The PDK used here is IHP SG13G2 with a modified .lib file: the timing, capacitance and power values were changed, while the .lef, .gds and wire RC files are unchanged. All results below are for the modified .lib, and differ from what the original PDK gives.

### config.mk
export PLATFORM = ihp-sg13g2
export DESIGN_NAME = multiplier_scheduler_flat
export DESIGN_NICKNAME = d
export VERILOG_FILES = /design/src/rtl/multiplier_scheduler_if.sv /design/src/rtl/multiplier_scheduler.sv /design/src/flat_wrapper.sv
export SDC_FILE = /design/constraint.sdc
export NUM_CORES = 1
export LEC_CHECK = 0
export BUFFER_PORTS_ARGS = -buffer_cell sg13g2_buf_4
export CAP_MARGIN = 20
export CORE_MARGIN = 24
export CORE_UTILIZATION = 45
export CTS_CLUSTER_DIAMETER = 40
export DETAILED_ROUTE_END_ITERATION = 16
export GPL_ROUTABILITY_DRIVEN = 0
export GPL_TIMING_DRIVEN = 0
export HOLD_SLACK_MARGIN = 0.08
export LIB_FILES = /design/modified/sg13g2_stdcell_typ_1p20V_25C.lib
export PLACE_DENSITY = 0.76
export SLEW_MARGIN = 20
export SYNTH_ARGS = -nofsm -noshare
export SYNTH_HDL_FRONTEND = slang
export SYNTH_SLANG_ARGS = --single-unit
export TNS_END_PERCENT = 100
### constraint.sdc
create_clock -name clock -period 1.4 [get_ports clock]
set_input_delay 0.07 -clock clock [delete_from_list [all_inputs] [get_ports clock]]
set_output_delay 0.07 -clock clock [all_outputs]
set_load 0.005 [all_outputs]
### src/rtl/multiplier_scheduler_if.sv
// rtl/multiplier_scheduler_if.sv - requester handshake and shared-multiplier bus
// Purpose: bundles the two requester handshakes, the result bus and the
//   operand/product path to the shared 4x4 multiplier.
// Modports:
//   slave      - scheduler side: takes requests/operands/acks and mult_p,
//                drives grants, valids, product, busy and mult_a/mult_b.
//   master     - requester side, mirror of slave (multiplier path excluded).
//   multiplier - the shared combinational multiplier.
interface multiplier_scheduler_if;
  logic       request_1;
  logic       request_2;
  logic [3:0] a_1;
  logic [3:0] b_1;
  logic [3:0] a_2;
  logic [3:0] b_2;
  logic       acknowledge_1;
  logic       acknowledge_2;
  logic       grant_1;
  logic       grant_2;
  logic       valid_1;
  logic       valid_2;
  logic [7:0] product;
  logic       busy;
  logic [3:0] mult_a;
  logic [3:0] mult_b;
  logic [7:0] mult_p;

  modport slave (
    input  request_1, request_2, a_1, b_1, a_2, b_2,
    input  acknowledge_1, acknowledge_2, mult_p,
    output grant_1, grant_2, valid_1, valid_2, product, busy,
    output mult_a, mult_b
  );

  modport master (
    output request_1, request_2, a_1, b_1, a_2, b_2,
    output acknowledge_1, acknowledge_2,
    input  grant_1, grant_2, valid_1, valid_2, product, busy
  );

  modport multiplier (
    input  mult_a, mult_b,
    output mult_p
  );
endinterface

### src/rtl/multiplier_scheduler.sv
// rtl/multiplier_scheduler.sv - round-robin scheduler sharing one 4x4 multiplier between two requesters
// Purpose: grants one requester at a time, holds its operands on the shared
//   multiplier for SETTLE_CYCLES clocks, captures the product and holds it
//   with the owner's valid flag until the owner acknowledges.
// Ports:
//   clock - system clock, rising edge
//   reset - synchronous, active-high
//   bus   - multiplier_scheduler_if.slave (requests, operands, acks,
//           grants, valids, product, busy, mult_a/mult_b out, mult_p in)
// Parameter:
//   SETTLE_CYCLES - clocks the operands are held before sampling mult_p (1..15)
module multiplier_scheduler #(
  parameter int unsigned SETTLE_CYCLES = 1
) (
  input  logic                   clock,
  input  logic                   reset,
  multiplier_scheduler_if.slave  bus
);

  typedef enum logic [1:0] {
    IDLE    = 2'd0,
    SETTLE  = 2'd1,
    DELIVER = 2'd2
  } state_t;

  localparam logic [3:0] SETTLE_LOAD = 4'(SETTLE_CYCLES);

  state_t     state_q, state_d;
  logic       owner_q, owner_d;     // 0: requester 1, 1: requester 2
  logic       prio_q, prio_d;       // requester favoured on a tie, same encoding
  logic [3:0] count_q, count_d;
  logic       grant_1_q, grant_1_d;
  logic       grant_2_q, grant_2_d;
  logic       valid_1_q, valid_1_d;
  logic       valid_2_q, valid_2_d;
  logic [7:0] product_q, product_d;
  logic [3:0] mult_a_q, mult_a_d;
  logic [3:0] mult_b_q, mult_b_d;

  logic       win_2;
  logic       ack_owner;

  always_comb begin
    state_d   = state_q;
    owner_d   = owner_q;
    prio_d    = prio_q;
    count_d   = count_q;
    grant_1_d = 1'b0;
    grant_2_d = 1'b0;
    valid_1_d = valid_1_q;
    valid_2_d = valid_2_q;
    product_d = product_q;
    mult_a_d  = mult_a_q;
    mult_b_d  = mult_b_q;

    // Requester 2 wins when it is alone, or when both ask and it holds priority.
    win_2     = bus.request_2 & (~bus.request_1 | prio_q);
    // Only the owner's acknowledge can release the result.
    ack_owner = owner_q ? bus.acknowledge_2 : bus.acknowledge_1;

    case (state_q)
      IDLE: begin
        if (bus.request_1 || bus.request_2) begin
          owner_d   = win_2;
          grant_1_d = ~win_2;
          grant_2_d = win_2;
          mult_a_d  = win_2 ? bus.a_2 : bus.a_1;
          mult_b_d  = win_2 ? bus.b_2 : bus.b_1;
          count_d   = SETTLE_LOAD;
          state_d   = SETTLE;
        end
      end
      SETTLE: begin
        count_d = count_q - 4'd1;
        if (count_q == 4'd1) begin
          product_d = bus.mult_p;
          valid_1_d = ~owner_q;
          valid_2_d = owner_q;
          state_d   = DELIVER;
        end
      end
      DELIVER: begin
        if (ack_owner) begin
          valid_1_d = 1'b0;
          valid_2_d = 1'b0;
          prio_d    = ~owner_q;   // last served drops to lowest priority
          state_d   = IDLE;
        end
      end
      default: begin
        state_d = IDLE;
      end
    endcase
  end

  always_ff @(posedge clock) begin
    if (reset) begin
      state_q   <= IDLE;
      owner_q   <= 1'b0;
      prio_q    <= 1'b0;
      count_q   <= 4'd0;
      grant_1_q <= 1'b0;
      grant_2_q <= 1'b0;
      valid_1_q <= 1'b0;
      valid_2_q <= 1'b0;
      product_q <= 8'h00;
      mult_a_q  <= 4'h0;
      mult_b_q  <= 4'h0;
    end else begin
      state_q   <= state_d;
      owner_q   <= owner_d;
      prio_q    <= prio_d;
      count_q   <= count_d;
      grant_1_q <= grant_1_d;
      grant_2_q <= grant_2_d;
      valid_1_q <= valid_1_d;
      valid_2_q <= valid_2_d;
      product_q <= product_d;
      mult_a_q  <= mult_a_d;
      mult_b_q  <= mult_b_d;
    end
  end

  assign bus.grant_1 = grant_1_q;
  assign bus.grant_2 = grant_2_q;
  assign bus.valid_1 = valid_1_q;
  assign bus.valid_2 = valid_2_q;
  assign bus.product = product_q;
  assign bus.busy    = (state_q != IDLE);
  assign bus.mult_a  = mult_a_q;
  assign bus.mult_b  = mult_b_q;

endmodule
### src/flat_wrapper.sv
// flat-port wrapper written by rule: the top's interface ports become plain ports
module multiplier_scheduler_flat 
#(
  parameter int unsigned SETTLE_CYCLES = 1
)
  (clock, reset, bus_request_1, bus_request_2, bus_a_1, bus_b_1, bus_a_2, bus_b_2, bus_acknowledge_1, bus_acknowledge_2, bus_mult_p, bus_grant_1, bus_grant_2, bus_valid_1, bus_valid_2, bus_product, bus_busy, bus_mult_a, bus_mult_b);
  multiplier_scheduler_if bus_i ();
  input  logic clock;
  input  logic reset;
  input wire logic [$bits(bus_i.request_1)-1:0] bus_request_1;
  input wire logic [$bits(bus_i.request_2)-1:0] bus_request_2;
  input wire logic [$bits(bus_i.a_1)-1:0] bus_a_1;
  input wire logic [$bits(bus_i.b_1)-1:0] bus_b_1;
  input wire logic [$bits(bus_i.a_2)-1:0] bus_a_2;
  input wire logic [$bits(bus_i.b_2)-1:0] bus_b_2;
  input wire logic [$bits(bus_i.acknowledge_1)-1:0] bus_acknowledge_1;
  input wire logic [$bits(bus_i.acknowledge_2)-1:0] bus_acknowledge_2;
  input wire logic [$bits(bus_i.mult_p)-1:0] bus_mult_p;
  output wire logic [$bits(bus_i.grant_1)-1:0] bus_grant_1;
  output wire logic [$bits(bus_i.grant_2)-1:0] bus_grant_2;
  output wire logic [$bits(bus_i.valid_1)-1:0] bus_valid_1;
  output wire logic [$bits(bus_i.valid_2)-1:0] bus_valid_2;
  output wire logic [$bits(bus_i.product)-1:0] bus_product;
  output wire logic [$bits(bus_i.busy)-1:0] bus_busy;
  output wire logic [$bits(bus_i.mult_a)-1:0] bus_mult_a;
  output wire logic [$bits(bus_i.mult_b)-1:0] bus_mult_b;
  assign bus_i.request_1 = bus_request_1;
  assign bus_i.request_2 = bus_request_2;
  assign bus_i.a_1 = bus_a_1;
  assign bus_i.b_1 = bus_b_1;
  assign bus_i.a_2 = bus_a_2;
  assign bus_i.b_2 = bus_b_2;
  assign bus_i.acknowledge_1 = bus_acknowledge_1;
  assign bus_i.acknowledge_2 = bus_acknowledge_2;
  assign bus_i.mult_p = bus_mult_p;
  assign bus_grant_1 = bus_i.grant_1;
  assign bus_grant_2 = bus_i.grant_2;
  assign bus_valid_1 = bus_i.valid_1;
  assign bus_valid_2 = bus_i.valid_2;
  assign bus_product = bus_i.product;
  assign bus_busy = bus_i.busy;
  assign bus_mult_a = bus_i.mult_a;
  assign bus_mult_b = bus_i.mult_b;
  multiplier_scheduler #(.SETTLE_CYCLES(SETTLE_CYCLES)) u_core (.clock(clock), .reset(reset), .bus(bus_i));
endmodule
### ihp-sg13g2_excerpts/config.mk
# From ihp-sg13g2/config.mk (excerpt)
# A value set with ?= is a default, which the design's own settings replace.
export DONT_USE_CELLS += \
sg13g2_lgcp_1 \
sg13g2_sighold \
sg13g2_slgcp_1 \
sg13g2_dfrbp_2
export CORE_MARGIN ?= 17.5
export PLACE_DENSITY ?= 0.65
export MIN_ROUTING_LAYER    ?= Metal2
export MAX_ROUTING_LAYER    ?= Metal5
### ihp-sg13g2_excerpts/tech.lef
# From ihp-sg13g2/lef/sg13g2_tech.lef (excerpt)
LAYER Metal1
  TYPE ROUTING ;
  DIRECTION HORIZONTAL ;
  PITCH 0.42 ;
  WIDTH 0.16 ;
END Metal1
LAYER Metal2
  TYPE ROUTING ;
  DIRECTION VERTICAL ;
  PITCH 0.48 ;
  WIDTH 0.20 ;
END Metal2
LAYER Metal3
  TYPE ROUTING ;
  DIRECTION HORIZONTAL ;
  PITCH 0.42 ;
  WIDTH 0.20 ;
END Metal3
LAYER Metal4
  TYPE ROUTING ;
  DIRECTION VERTICAL ;
  PITCH 0.48 ;
  WIDTH 0.20 ;
END Metal4
LAYER Metal5
  TYPE ROUTING ;
  DIRECTION HORIZONTAL ;
  PITCH 0.42 ;
  WIDTH 0.20 ;
END Metal5
# From ihp-sg13g2/lef/sg13g2_stdcell.lef (excerpt)
SITE CoreSite
  CLASS CORE ;
  SIZE 0.48 BY 3.78 ;
END CoreSite
### ihp-sg13g2_excerpts/setRC.tcl
# From ihp-sg13g2/setRC.tcl (excerpt)
# kohm/um and pF/um, for estimates until the routed wires are extracted.
set_layer_rc -layer Metal2 -resistance 2.53519E-03 -capacitance 1.69121E-04
set_layer_rc -layer Metal3 -resistance 1.54329E-03 -capacitance 1.82832E-04
set_layer_rc -layer Metal4 -resistance 6.31424E-04 -capacitance 1.66454E-04
set_layer_rc -layer Metal5 -resistance 6.84051E-04 -capacitance 8.57431E-05
set_wire_rc -signal -resistance 2.07259E-03 -capacitance 1.73072E-04
set_wire_rc -clock -resistance 2.48603E-03 -capacitance 1.44812E-04
### ihp-sg13g2_excerpts/modified/cells.lib
/* modified .lib: these are not the original PDK's values */
/* Excerpt of the modified library that the flow read. It holds, for a selection of cell families,
   the type with the most total area after synthesis. Some cells of the worst setup path after
   synthesis are included. Some of that path's arcs have their delay table, with only the index
   points near the path's slews and loads. Further tables are examples, with their first few index
   points only. Everything else is left out. */
/* /design/modified/sg13g2_stdcell_typ_1p20V_25C.lib (modified) */
library (sg13g2_stdcell_typ_1p20V_25C) {
  delay_model : table_lookup;
  capacitive_load_unit (1,pf);
  leakage_power_unit : "1pW";
  time_unit : "1ns";
  voltage_unit : "1V";
  nom_voltage : 1.2;
  power_lut_template (POWER_7x7ds1) {
    variable_1 : input_transition_time;
    variable_2 : total_output_net_capacitance;
  }
  lu_table_template (TIMING_DELAY_7x7ds1) {
    variable_1 : input_net_transition;
    variable_2 : total_output_net_capacitance;
  }
  power_lut_template (passive_POWER_7x1ds1) {
    variable_1 : input_transition_time;
  }
  cell (sg13g2_a21oi_1) {
    area : 9.072;
    cell_leakage_power : 141.951;
    pin (Y) {
      direction : "output";
      function : "!((A1*A2)+B1)";
      internal_power () {
        related_pin : "B1";
        rise_power (POWER_7x7ds1) {
          index_1 ("0.0186, 0.0966, 0.174");
          index_2 ("0.001, 0.0234");
          values ( \
            "0.00194021, 0.00232732", \
            "0.00188878, 0.00211201", \
            "0.00202201, 0.00204578" \
          );
        }
      }
    }
    pin (A1) {
      direction : "input";
      capacitance : 0.00232072;
      rise_capacitance : 0.00229916;
      fall_capacitance : 0.00234228;
    }
    pin (A2) {
      direction : "input";
      capacitance : 0.00234811;
      rise_capacitance : 0.00238378;
      fall_capacitance : 0.00231243;
    }
    pin (B1) {
      direction : "input";
      capacitance : 0.00221628;
      rise_capacitance : 0.00227058;
      fall_capacitance : 0.002162;
    }
  }
  cell (sg13g2_a21oi_2) {
    area : 14.5152;
    pin (Y) {
      direction : "output";
      function : "!((A1*A2)+B1)";
      timing () {
        related_pin : "A1";
        timing_sense : negative_unate;
        timing_type : combinational;
        cell_rise (TIMING_DELAY_7x7ds1) {
          index_1 ("0.0186, 0.0966");
          index_2 ("0.001, 0.0468, 0.078");
          values ( \
            "0.0627531, 0.262424, 0.395433", \
            "0.0989279, 0.310013, 0.443697" \
          );
        }
      }
    }
    pin (A1) {
      direction : "input";
      capacitance : 0.00447604;
      rise_capacitance : 0.00443374;
      fall_capacitance : 0.00451833;
    }
    pin (A2) {
      direction : "input";
      capacitance : 0.00468182;
      rise_capacitance : 0.00475195;
      fall_capacitance : 0.00461168;
    }
    pin (B1) {
      direction : "input";
      capacitance : 0.00434288;
      rise_capacitance : 0.00445187;
      fall_capacitance : 0.00423389;
    }
  }
  cell (sg13g2_and3_1) {
    area : 12.7008;
    cell_leakage_power : 309.457;
    pin (X) {
      direction : "output";
      function : "(A*B*C)";
      timing () {
        related_pin : "A";
        timing_sense : positive_unate;
        timing_type : combinational;
        cell_rise (TIMING_DELAY_7x7ds1) {
          index_1 ("0.0186, 0.0966");
          index_2 ("0.001, 0.0234");
          values ( \
            "0.128558, 0.236676", \
            "0.174031, 0.28288" \
          );
        }
      }
    }
    pin (A) {
      direction : "input";
      capacitance : 0.00233286;
      rise_capacitance : 0.00232631;
      fall_capacitance : 0.0023394;
    }
    pin (B) {
      direction : "input";
      capacitance : 0.00231326;
      rise_capacitance : 0.00235201;
      fall_capacitance : 0.00227451;
    }
    pin (C) {
      direction : "input";
      capacitance : 0.00232068;
      rise_capacitance : 0.00237048;
      fall_capacitance : 0.00227088;
    }
  }
  cell (sg13g2_buf_16) {
    area : 45.36;
    cell_leakage_power : 2064.23;
    pin (X) {
      direction : "output";
      function : "A";
      timing () {
        related_pin : "A";
        timing_sense : positive_unate;
        timing_type : combinational;
        cell_fall (TIMING_DELAY_7x7ds1) {
          index_1 ("0.0186, 0.0966");
          index_2 ("0.001, 0.3744, 0.624");
          values ( \
            "0.0959468, 0.196931, 0.251274", \
            "0.152239, 0.25519, 0.309399" \
          );
        }
      }
    }
    pin (A) {
      direction : "input";
      capacitance : 0.0126169;
      rise_capacitance : 0.0128285;
      fall_capacitance : 0.0124054;
    }
  }
  cell (sg13g2_dfrbpq_1) {
    area : 48.9888;
    cell_leakage_power : 735.143;
    pin (Q) {
      direction : "output";
      function : "IQ";
      timing () {
        related_pin : "CLK";
        timing_sense : non_unate;
        timing_type : rising_edge;
        cell_fall (TIMING_DELAY_7x7ds1) {
          index_1 ("0.0186, 0.0966");
          index_2 ("0.001, 0.0234");
          values ( \
            "0.223713, 0.303221", \
            "0.278246, 0.357937" \
          );
        }
      }
    }
    pin (CLK) {
      direction : "input";
      capacitance : 0.00216035;
      rise_capacitance : 0.00231609;
      fall_capacitance : 0.00197865;
      internal_power () {
        rise_power (passive_POWER_7x1ds1) {
          index_1 ("0.0186, 0.0966");
          values ( \
            "0.0107154, 0.0103407" \
          );
        }
      }
    }
    pin (D) {
      direction : "input";
      capacitance : 0.0011073;
      rise_capacitance : 0.00109943;
      fall_capacitance : 0.00111518;
    }
    pin (RESET_B) {
      direction : "input";
      capacitance : 0.00396759;
      rise_capacitance : 0.00397534;
      fall_capacitance : 0.00396114;
    }
    ff (IQ,IQN) {
      clear : "RESET_B'";
      clocked_on : "CLK";
      next_state : "D";
    }
  }
  cell (sg13g2_inv_1) {
    area : 5.4432;
    cell_leakage_power : 154.988;
    pin (Y) {
      direction : "output";
      function : "!(A)";
      timing () {
        related_pin : "A";
        timing_sense : negative_unate;
        timing_type : combinational;
        cell_rise (TIMING_DELAY_7x7ds1) {
          index_1 ("0.0186, 0.0966, 0.174");
          index_2 ("0.001, 0.0234");
          values ( \
            "0.0180969, 0.0747093", \
            "0.0350534, 0.112094", \
            "0.0435242, 0.141706" \
          );
        }
      }
    }
    pin (A) {
      direction : "input";
      capacitance : 0.0025807;
      rise_capacitance : 0.00262728;
      fall_capacitance : 0.00253414;
    }
  }
  cell (sg13g2_mux2_1) {
    area : 18.144;
    cell_leakage_power : 428.63;
    pin (X) {
      direction : "output";
      function : "(!S*A0)+(S*A1)";
      timing () {
        related_pin : "A0";
        timing_sense : positive_unate;
        timing_type : combinational;
        cell_rise (TIMING_DELAY_7x7ds1) {
          index_1 ("0.0186, 0.0966, 0.174");
          index_2 ("0.001, 0.0234, 0.039");
          values ( \
            "0.0715415, 0.135491, 0.175688", \
            "0.103701, 0.167952, 0.208236", \
            "0.125585, 0.190644, 0.231058" \
          );
        }
      }
    }
    pin (A0) {
      direction : "input";
      capacitance : 0.00208541;
      rise_capacitance : 0.00211726;
      fall_capacitance : 0.00205356;
    }
    pin (A1) {
      direction : "input";
      capacitance : 0.00216346;
      rise_capacitance : 0.00219518;
      fall_capacitance : 0.00213174;
    }
    pin (S) {
      direction : "input";
      capacitance : 0.00378773;
      rise_capacitance : 0.00382244;
      fall_capacitance : 0.00375302;
    }
  }
  cell (sg13g2_nand2_1) {
    area : 7.2576;
    cell_leakage_power : 167.366;
    pin (Y) {
      direction : "output";
      function : "!(A*B)";
      timing () {
        related_pin : "A";
        timing_sense : negative_unate;
        timing_type : combinational;
        cell_rise (TIMING_DELAY_7x7ds1) {
          index_1 ("0.0186, 0.0966, 0.174");
          index_2 ("0.001, 0.0234");
          values ( \
            "0.0211277, 0.0807801", \
            "0.0406462, 0.120447", \
            "0.0503867, 0.151876" \
          );
        }
      }
      internal_power () {
        related_pin : "B";
        rise_power (POWER_7x7ds1) {
          index_1 ("0.0186, 0.0966");
          index_2 ("0.001, 0.0234");
          values ( \
            "0.00186061, 0.00200133", \
            "0.0017151, 0.00187149" \
          );
        }
      }
    }
    pin (A) {
      direction : "input";
      capacitance : 0.00196243;
      rise_capacitance : 0.0019908;
      fall_capacitance : 0.00193407;
    }
    pin (B) {
      direction : "input";
      capacitance : 0.00202512;
      rise_capacitance : 0.0021053;
      fall_capacitance : 0.00194494;
    }
  }
  cell (sg13g2_nor2_1) {
    area : 7.2576;
    cell_leakage_power : 109.459;
    pin (Y) {
      direction : "output";
      function : "!(A+B)";
      timing () {
        related_pin : "A";
        timing_sense : negative_unate;
        timing_type : combinational;
        cell_rise (TIMING_DELAY_7x7ds1) {
          index_1 ("0.0186, 0.0966");
          index_2 ("0.001, 0.0234");
          values ( \
            "0.039431, 0.162542", \
            "0.061674, 0.191798" \
          );
        }
      }
    }
    pin (A) {
      direction : "input";
      capacitance : 0.00237173;
      rise_capacitance : 0.0023495;
      fall_capacitance : 0.00239396;
    }
    pin (B) {
      direction : "input";
      capacitance : 0.00227687;
      rise_capacitance : 0.00233436;
      fall_capacitance : 0.00221937;
    }
  }
  cell (sg13g2_o21ai_1) {
    area : 9.072;
    cell_leakage_power : 165.898;
    pin (Y) {
      direction : "output";
      function : "!((A1+A2)*B1)";
      timing () {
        related_pin : "A1";
        timing_sense : negative_unate;
        timing_type : combinational;
        cell_rise (TIMING_DELAY_7x7ds1) {
          index_1 ("0.0186, 0.0966, 0.174");
          index_2 ("0.001, 0.0234");
          values ( \
            "0.0715204, 0.239281", \
            "0.102023, 0.273954", \
            "0.121856, 0.303629" \
          );
        }
      }
    }
    pin (A1) {
      direction : "input";
      capacitance : 0.00232637;
      rise_capacitance : 0.00239028;
      fall_capacitance : 0.00226245;
    }
    pin (A2) {
      direction : "input";
      capacitance : 0.00230501;
      rise_capacitance : 0.002434;
      fall_capacitance : 0.00217603;
    }
    pin (B1) {
      direction : "input";
      capacitance : 0.00221464;
      rise_capacitance : 0.00227674;
      fall_capacitance : 0.00215255;
    }
  }
  cell (sg13g2_or2_1) {
    area : 9.072;
    cell_leakage_power : 201.066;
    pin (X) {
      direction : "output";
      function : "(A+B)";
      timing () {
        related_pin : "B";
        timing_sense : positive_unate;
        timing_type : combinational;
        cell_fall (TIMING_DELAY_7x7ds1) {
          index_1 ("0.0186, 0.0966");
          index_2 ("0.001, 0.0234, 0.039");
          values ( \
            "0.133325, 0.233732, 0.289309", \
            "0.182864, 0.284613, 0.340693" \
          );
        }
      }
    }
    pin (A) {
      direction : "input";
      capacitance : 0.00199969;
      rise_capacitance : 0.00199203;
      fall_capacitance : 0.00200733;
    }
    pin (B) {
      direction : "input";
      capacitance : 0.00186067;
      rise_capacitance : 0.00190266;
      fall_capacitance : 0.00181867;
    }
  }
  cell (sg13g2_tiehi) {
    area : 7.2576;
    cell_leakage_power : 76.0666;
    pin (L_HI) {
      direction : "output";
      function : "1";
    }
  }
}
Results with the modified .lib:
* Word-level counts from Yosys, hierarchy flattened
Cells that the tools add are included.
Word-level totals: register bits after elaboration 28, bits in latches 0, memory bits (writable) 0, bits in read-only memories 0, output and inout port bits 21, logic and storage cells 51, memories kept 0
Cells by class: add/subtract/negate cells 1, multiply operators 0, divide/modulo/power cells 0, $lt $le $gt $ge 0, equality and inequality tests 6, shift-type cells 0, multiplexer cells 14, bitwise logic cells 7, reduce and logical (&&, ||, !) cells 12
Operators by type and width (count):
- two-way mux 4 bit | 3
- one-hot mux 4 bit (2 select lines) | 1
- AND reduction 2 bit | 4
- two-way mux 2 bit | 3
- != test 2 x 1 -> 1 bit (second input constant) | 3
- one-hot mux 2 bit (3 select lines) | 1
- AND reduction 3 bit | 2
- nonzero test 2 bit | 3
- inverter 1 bit | 5
- == test 4 x 1 -> 1 bit (second input constant) | 1
- two-way mux 1 bit | 4
- one-hot mux 1 bit (2 select lines) | 2
- subtractor 4 x 1 -> 4 bit (second input constant) | 1
- OR reduction 3 bit | 1
- == test 2 x 1 -> 1 bit (second input constant) | 1
- == test 2 bit (second input constant) | 1
- logical NOT 2 bit | 1
- AND 1 bit | 1
- logical OR 1 bit | 1
- bitwise OR 1 bit | 1

* Longest topological paths before layout
depth after elaboration 4, mapped depth 7

* Worst setup path before layout
Ideal clock, no wire load.
kind reg2reg, start register u_core.state_q[1], end register u_core.owner_q, setup time 193 ps, arrival 1134 ps, required time 1207 ps, setup slack 73 ps, cell stages (with the launch flop) 7, buffers on the path 2, period minus slack after synthesis 1327 ps, cell sequence dfrbpq_1 buf_16 or2_1 buf_4 or2_1 or2_1 a21oi_2
Between the ends: longest elaborated chain between the ends 2
RTL lines:
- start, declared | line multiplier_scheduler.sv:28 | state_t state_q, state_d;
- start signal, assigned | line multiplier_scheduler.sv:110 | state_q <= state_d;
- logical NOT 2 bit | line multiplier_scheduler.sv:61 | case (state_q)
- AND reduction 2 bit (no source line)
- end signal, assigned | line multiplier_scheduler.sv:111 | owner_q <= owner_d;
- end, declared | line multiplier_scheduler.sv:29 | logic owner_q, owner_d;
Every way passes these cells. A chain may end at the register's enable or synchronous reset.

* Worst setup path in the final report
start register u_core.count_q[2], end register u_core.product_q[5], in the netlist u_core.bus.product[5]
Between the ends: longest elaborated chain between the ends 2
RTL lines:
- start, declared | line multiplier_scheduler.sv:31 | logic [3:0] count_q, count_d;
- start signal, assigned | line multiplier_scheduler.sv:113 | count_q <= count_d;
- == test 4 x 1 -> 1 bit | line multiplier_scheduler.sv:75 | if (count_q == 4'd1) begin
- AND reduction 2 bit (no source line)
- end signal, assigned | line multiplier_scheduler.sv:118 | product_q <= product_d;
- end, declared | line multiplier_scheduler.sv:36 | logic [7:0] product_q, product_d;
Every way passes these cells.

* The excerpt's cells in the synthesized netlist
Cells by type:
- dfrbpq_1 | count 28, area of all instances 1371.7 um2
- a21oi_1 | count 30, area of all instances 272.2 um2
- nand2_1 | count 22, area of all instances 159.7 um2
- and3_1 | count 9, area of all instances 114.3 um2
- o21ai_1 | count 12, area of all instances 108.9 um2
- buf_16 | count 1, area of all instances 45.4 um2
- or2_1 | count 5, area of all instances 45.4 um2
- nor2_1 | count 6, area of all instances 43.5 um2
- mux2_1 | count 2, area of all instances 36.3 um2
- a21oi_2 | count 1, area of all instances 14.5 um2
- inv_1 | count 2, area of all instances 10.9 um2
- tiehi | count 1, area of all instances 7.3 um2
- other types (14) | count 28, area of all instances 290.3 um2
- all cells | count 147, area of all instances 2520.2 um2

* Worst setup path after synthesis, arc by arc
Ideal clock, no wire load.
Launch: kind reg2reg, clock arrival at the launching flip-flop 0.0000 ns
Arcs:
- dfrbpq_1 | timing arc CLK -> Q, edge in and out rise -> fall, input slew 0.0000 ns, load capacitance 0.0124 pF, arc delay 0.2512 ns
- buf_16 | timing arc A -> X, edge in and out fall -> fall, input slew 0.0684 ns, load capacitance 0.0214 pF, arc delay 0.1375 ns
- or2_1 | timing arc B -> X, edge in and out fall -> fall, input slew 0.0330 ns, load capacitance 0.0026 pF, arc delay 0.1498 ns
- buf_4 | timing arc A -> X, edge in and out fall -> fall, input slew 0.0427 ns, load capacitance 0.0138 pF, arc delay 0.1261 ns
- or2_1 | timing arc A -> X, edge in and out fall -> fall, input slew 0.0403 ns, load capacitance 0.0103 pF, arc delay 0.1980 ns
- or2_1 | timing arc A -> X, edge in and out fall -> fall, input slew 0.0760 ns, load capacitance 0.0045 pF, arc delay 0.1931 ns
- a21oi_2 | timing arc A1 -> Y, edge in and out fall -> rise, input slew 0.0510 ns, load capacitance 0.0011 pF, arc delay 0.0782 ns
At the end point: arrival 1.1338 ns, required time 1.2073 ns, setup slack 0.0735 ns

Results with the modified .lib:
==> metrics.csv <==
stage,metric,value,unit
critical_path,path_cells,"or2_1, or4_1, buf_8, nand2_1, a21oi_1",
clock_tree,clock_latency,0.30,ns
synth,synth_cell_types,26,
floorplan,dieArea,15100,sq um
run,drv_cap,0,
sta,slew_headroom,90.3,%
pwr,p_leak,168,nW
floorplan,die_x,123,microns
sta,fin_skew,0.00178,ns
clock_tree,numCtsBuffers,5,
critical_path,cp_data_arrival_time,1.48,ns
layout,antenna_cells,0,
sta,worst_pin_slew,0.243,ns
sta,period_needed,1.38,ns
sta,hold_viol_final,0,
pwr,power_density,421,nW/um^2
layout,drive_gt1_share,29.6,%
grt,grt_pass1_vias,1475,
layout,nNetsFinal,292,
status,status,"complete, no violations",
min_path,min_path_cells,3,
clock_tree,path_clk_slew,0.07,ns
critical_path,slowest_stage,or4_1,
clock_tree,cts_tree,built,
placed_design,hpwlAfterDp,4.98,mm
pwr,peakVddDrop,0.00333,V
min_path,min_to,u_core.state_q[0],
floorplan,die_y,123,microns
critical_path,critPathCaptureType,flip-flop,
detailed_routing,vias,1426,
grt,grt_antenna_before_repair,0,
layout,multi_input_area,1010,sq um
sta,rsz0062_at_grt,yes,
critical_path,rr_worst_depth,5,
placed_design,port_buffers,49,
detailed_routing,firstDrtPassIters,4,
detailed_routing,metal2_length,3.69,mm
clock_tree,clockBufferDepth,2,
grt,grt_pass1_wl,10.1,mm
clock_tree,cts-root-buf,buf_4,
min_path,hp-class,in -> reg,
critical_path,cp.required,1.51,ns
layout,final_cell_mix,"buf_4, a21oi_1, tiehi, dfrbpq_1, nand2_1",
floorplan,ios,51,
critical_path,rr_startpoint,u_core.count_q[2],
sta,period_share,98.3,%
detailed_routing,vias_per_cell,5.48,
sta,tns,0,ns
min_path,worstHoldStart,bus_request_1,
detailed_routing,avgRoutedWirePerCell,24.9,microns
sta,maxSlewViolCount,0,
layout,nFillCells,231,
synth,ys_warn_count,1,
sta,fmax,0.727,GHz
grt,grt_max_degree,9,
floorplan,initial_utilization,47.2,%
layout,fin_cells,260,
critical_path,crit_type,reg -> reg,
detailed_routing,dr.max_layer_used,Metal4,
critical_path,cp_num_buf_inv,1,
grt,grt_overflow,0,
layout,seqCellArea,1380,sq um
critical_path,r2r_end,u_core.bus.product[5],
clock_tree,cts_max_level,2,
critical_path,ff2ff_setup_slack,0.02,ns
detailed_routing,wl,6.48,mm
detailed_routing,drcViolationCount,0,
sta,finalSetupViolCount,0,
critical_path,crit_path_max_fanout,8,
sta,drv_fanout,0,
floorplan,row_count,19,
critical_path,max_stage_delay,0.37,ns
detailed_routing,drt_iter0_markers,100,
layout,areaGrowthSynthToFinish,58.8,%
detailed_routing,dr_wl_metal4,163,microns
floorplan,core,5340,sq um
critical_path,path_delay_family,simple AND/OR/NAND/NOR gates,
synth,synth_cells,147,
grt,grt_usage,5.97,%
placed_design,dp_cells,233,
layout,final_common_cell,buf_4,
clock_tree,cts.sinks,28,
synth,syn_area,2520,sq um
floorplan,n_tap_cell,0,
critical_path,cp-start-kind,flip-flop,
synth,ys_seq_area_share,54.4,%
synth,avgSynthCellArea,17.1,sq um
detailed_routing,wl_metal3,2.63,mm
synth,synth-seq-cells,28,
detailed_routing,ant_nets,0,
-- synthesized netlist by cell type (all sizes together) --
library cell / instances / area, sq um
nand3b: 1 / 12.7
nor3: 3 / 27.2
nand3: 5 / 45.4
dfrbpq: 28 / 1370
mux2: 2 / 36.3
nor2: 8 / 65.3
or2: 5 / 45.4
and3: 9 / 114
nand2: 22 / 160
a21oi: 31 / 287
and2: 1 / 9.07
o21ai: 12 / 109
tiehi: 1 / 7.26
buf: 10 / 136
nand2b: 3 / 27.2
or4: 1 / 14.5
inv: 2 / 10.9
nor4: 2 / 32.7
nor2b: 1 / 9.07
-- kinds of logic (layout without fill, tap and decap cells) --
family                 Yosys count  count (layout)  share of synthesized area [%]
DFF                             28              28                           54.4
buffers and inverters           12              98                           5.83
AOI/OAI and AO/OA               43              43                           15.7
other                            1              28                          0.288
muxes                            2               2                           1.44
and+or+nand+nor                 61              61                           22.3
-- final cells by class --
type                    instances  area share [%]
inverters                       2           0.272
multi-input cells             106            25.2
tie cells                      28            5.08
repair buffers                 85            31.2
plain buffers                   6            1.90
clock buffers                   5            1.81
flip-flops and latches         28            34.5
-- routing by layer --
layer	global-route usage, %	vias up
Metal1	-	729
Metal2	16.6	668
Metal3	8.32	29
Metal4	0	0
Metal5	0	-
-- tightest hold or removal path, cell delays in order --
cell and delay (ns):
buf_4 0.09, nor3_1 0.13, nor4_1 0.06
-- where the power goes --
part	switching, mW	internal [mW]	total, mW
sequential	0.0282	1.14	1.17
combinational	0.139	0.158	0.297
clock	0.141	0.0800	0.221
-- per-stage QoR --
stage	total power [mW]	util [%]	setup slack (ns)	cell area [sq um]	hold slack [ns]
5_1_grt	1.76	74.9	-0.0712	4000	0.0804
2_1_floorplan	1.29	-	0.0735	2720	0.211
4_1_cts	1.67	73.3	0.00299	3920	0.0923
3_3_place_gp	1.40	64.1	0.0115	3430	0.310
3_5_place_dp	1.42	65.5	-0.523	3500	0.267
6_report	1.68	74.9	0.0240	4000	0.0952
-- sequential cells by signal (all words and copies together), names as in the netlist --
signal / flops
u_core.bus.mult_b: 4
u_core.bus.valid_1: 1
u_core.prio_q: 1
u_core.owner_q: 1
u_core.bus.valid_2: 1
u_core.bus.mult_a: 4
u_core.state_q: 2
u_core.count_q: 4
u_core.bus.grant_1: 1
u_core.bus.grant_2: 1
u_core.bus.product: 8
-- how the worst max path moves through the flow --
stage / startpoint / cells after the start / endpoint
detailed placement: u_core.state_q[1] / 8 / u_core.bus.grant_1
CTS: u_core.count_q[1] / 5 / u_core.bus.product[1]
global placement: u_core.prio_q / 6 / u_core.bus.mult_b[0]
finish: u_core.count_q[2] / 5 / u_core.bus.product[5]
floorplan: u_core.state_q[1] / 6 / u_core.owner_q
global route: u_core.state_q[1] / 6 / u_core.count_q[1]
-- timing repair --
action | in CTS | in global routing
hold buffers | 16 | 0
endpoints found under the setup margin | 25 | 19
endpoints found under the hold margin | 15 | 0
setup buffers | 7 | 3
pin swaps | 6 | 6
resized for setup | 23 | 9
Note: power is estimated with default switching activity, not from simulation.
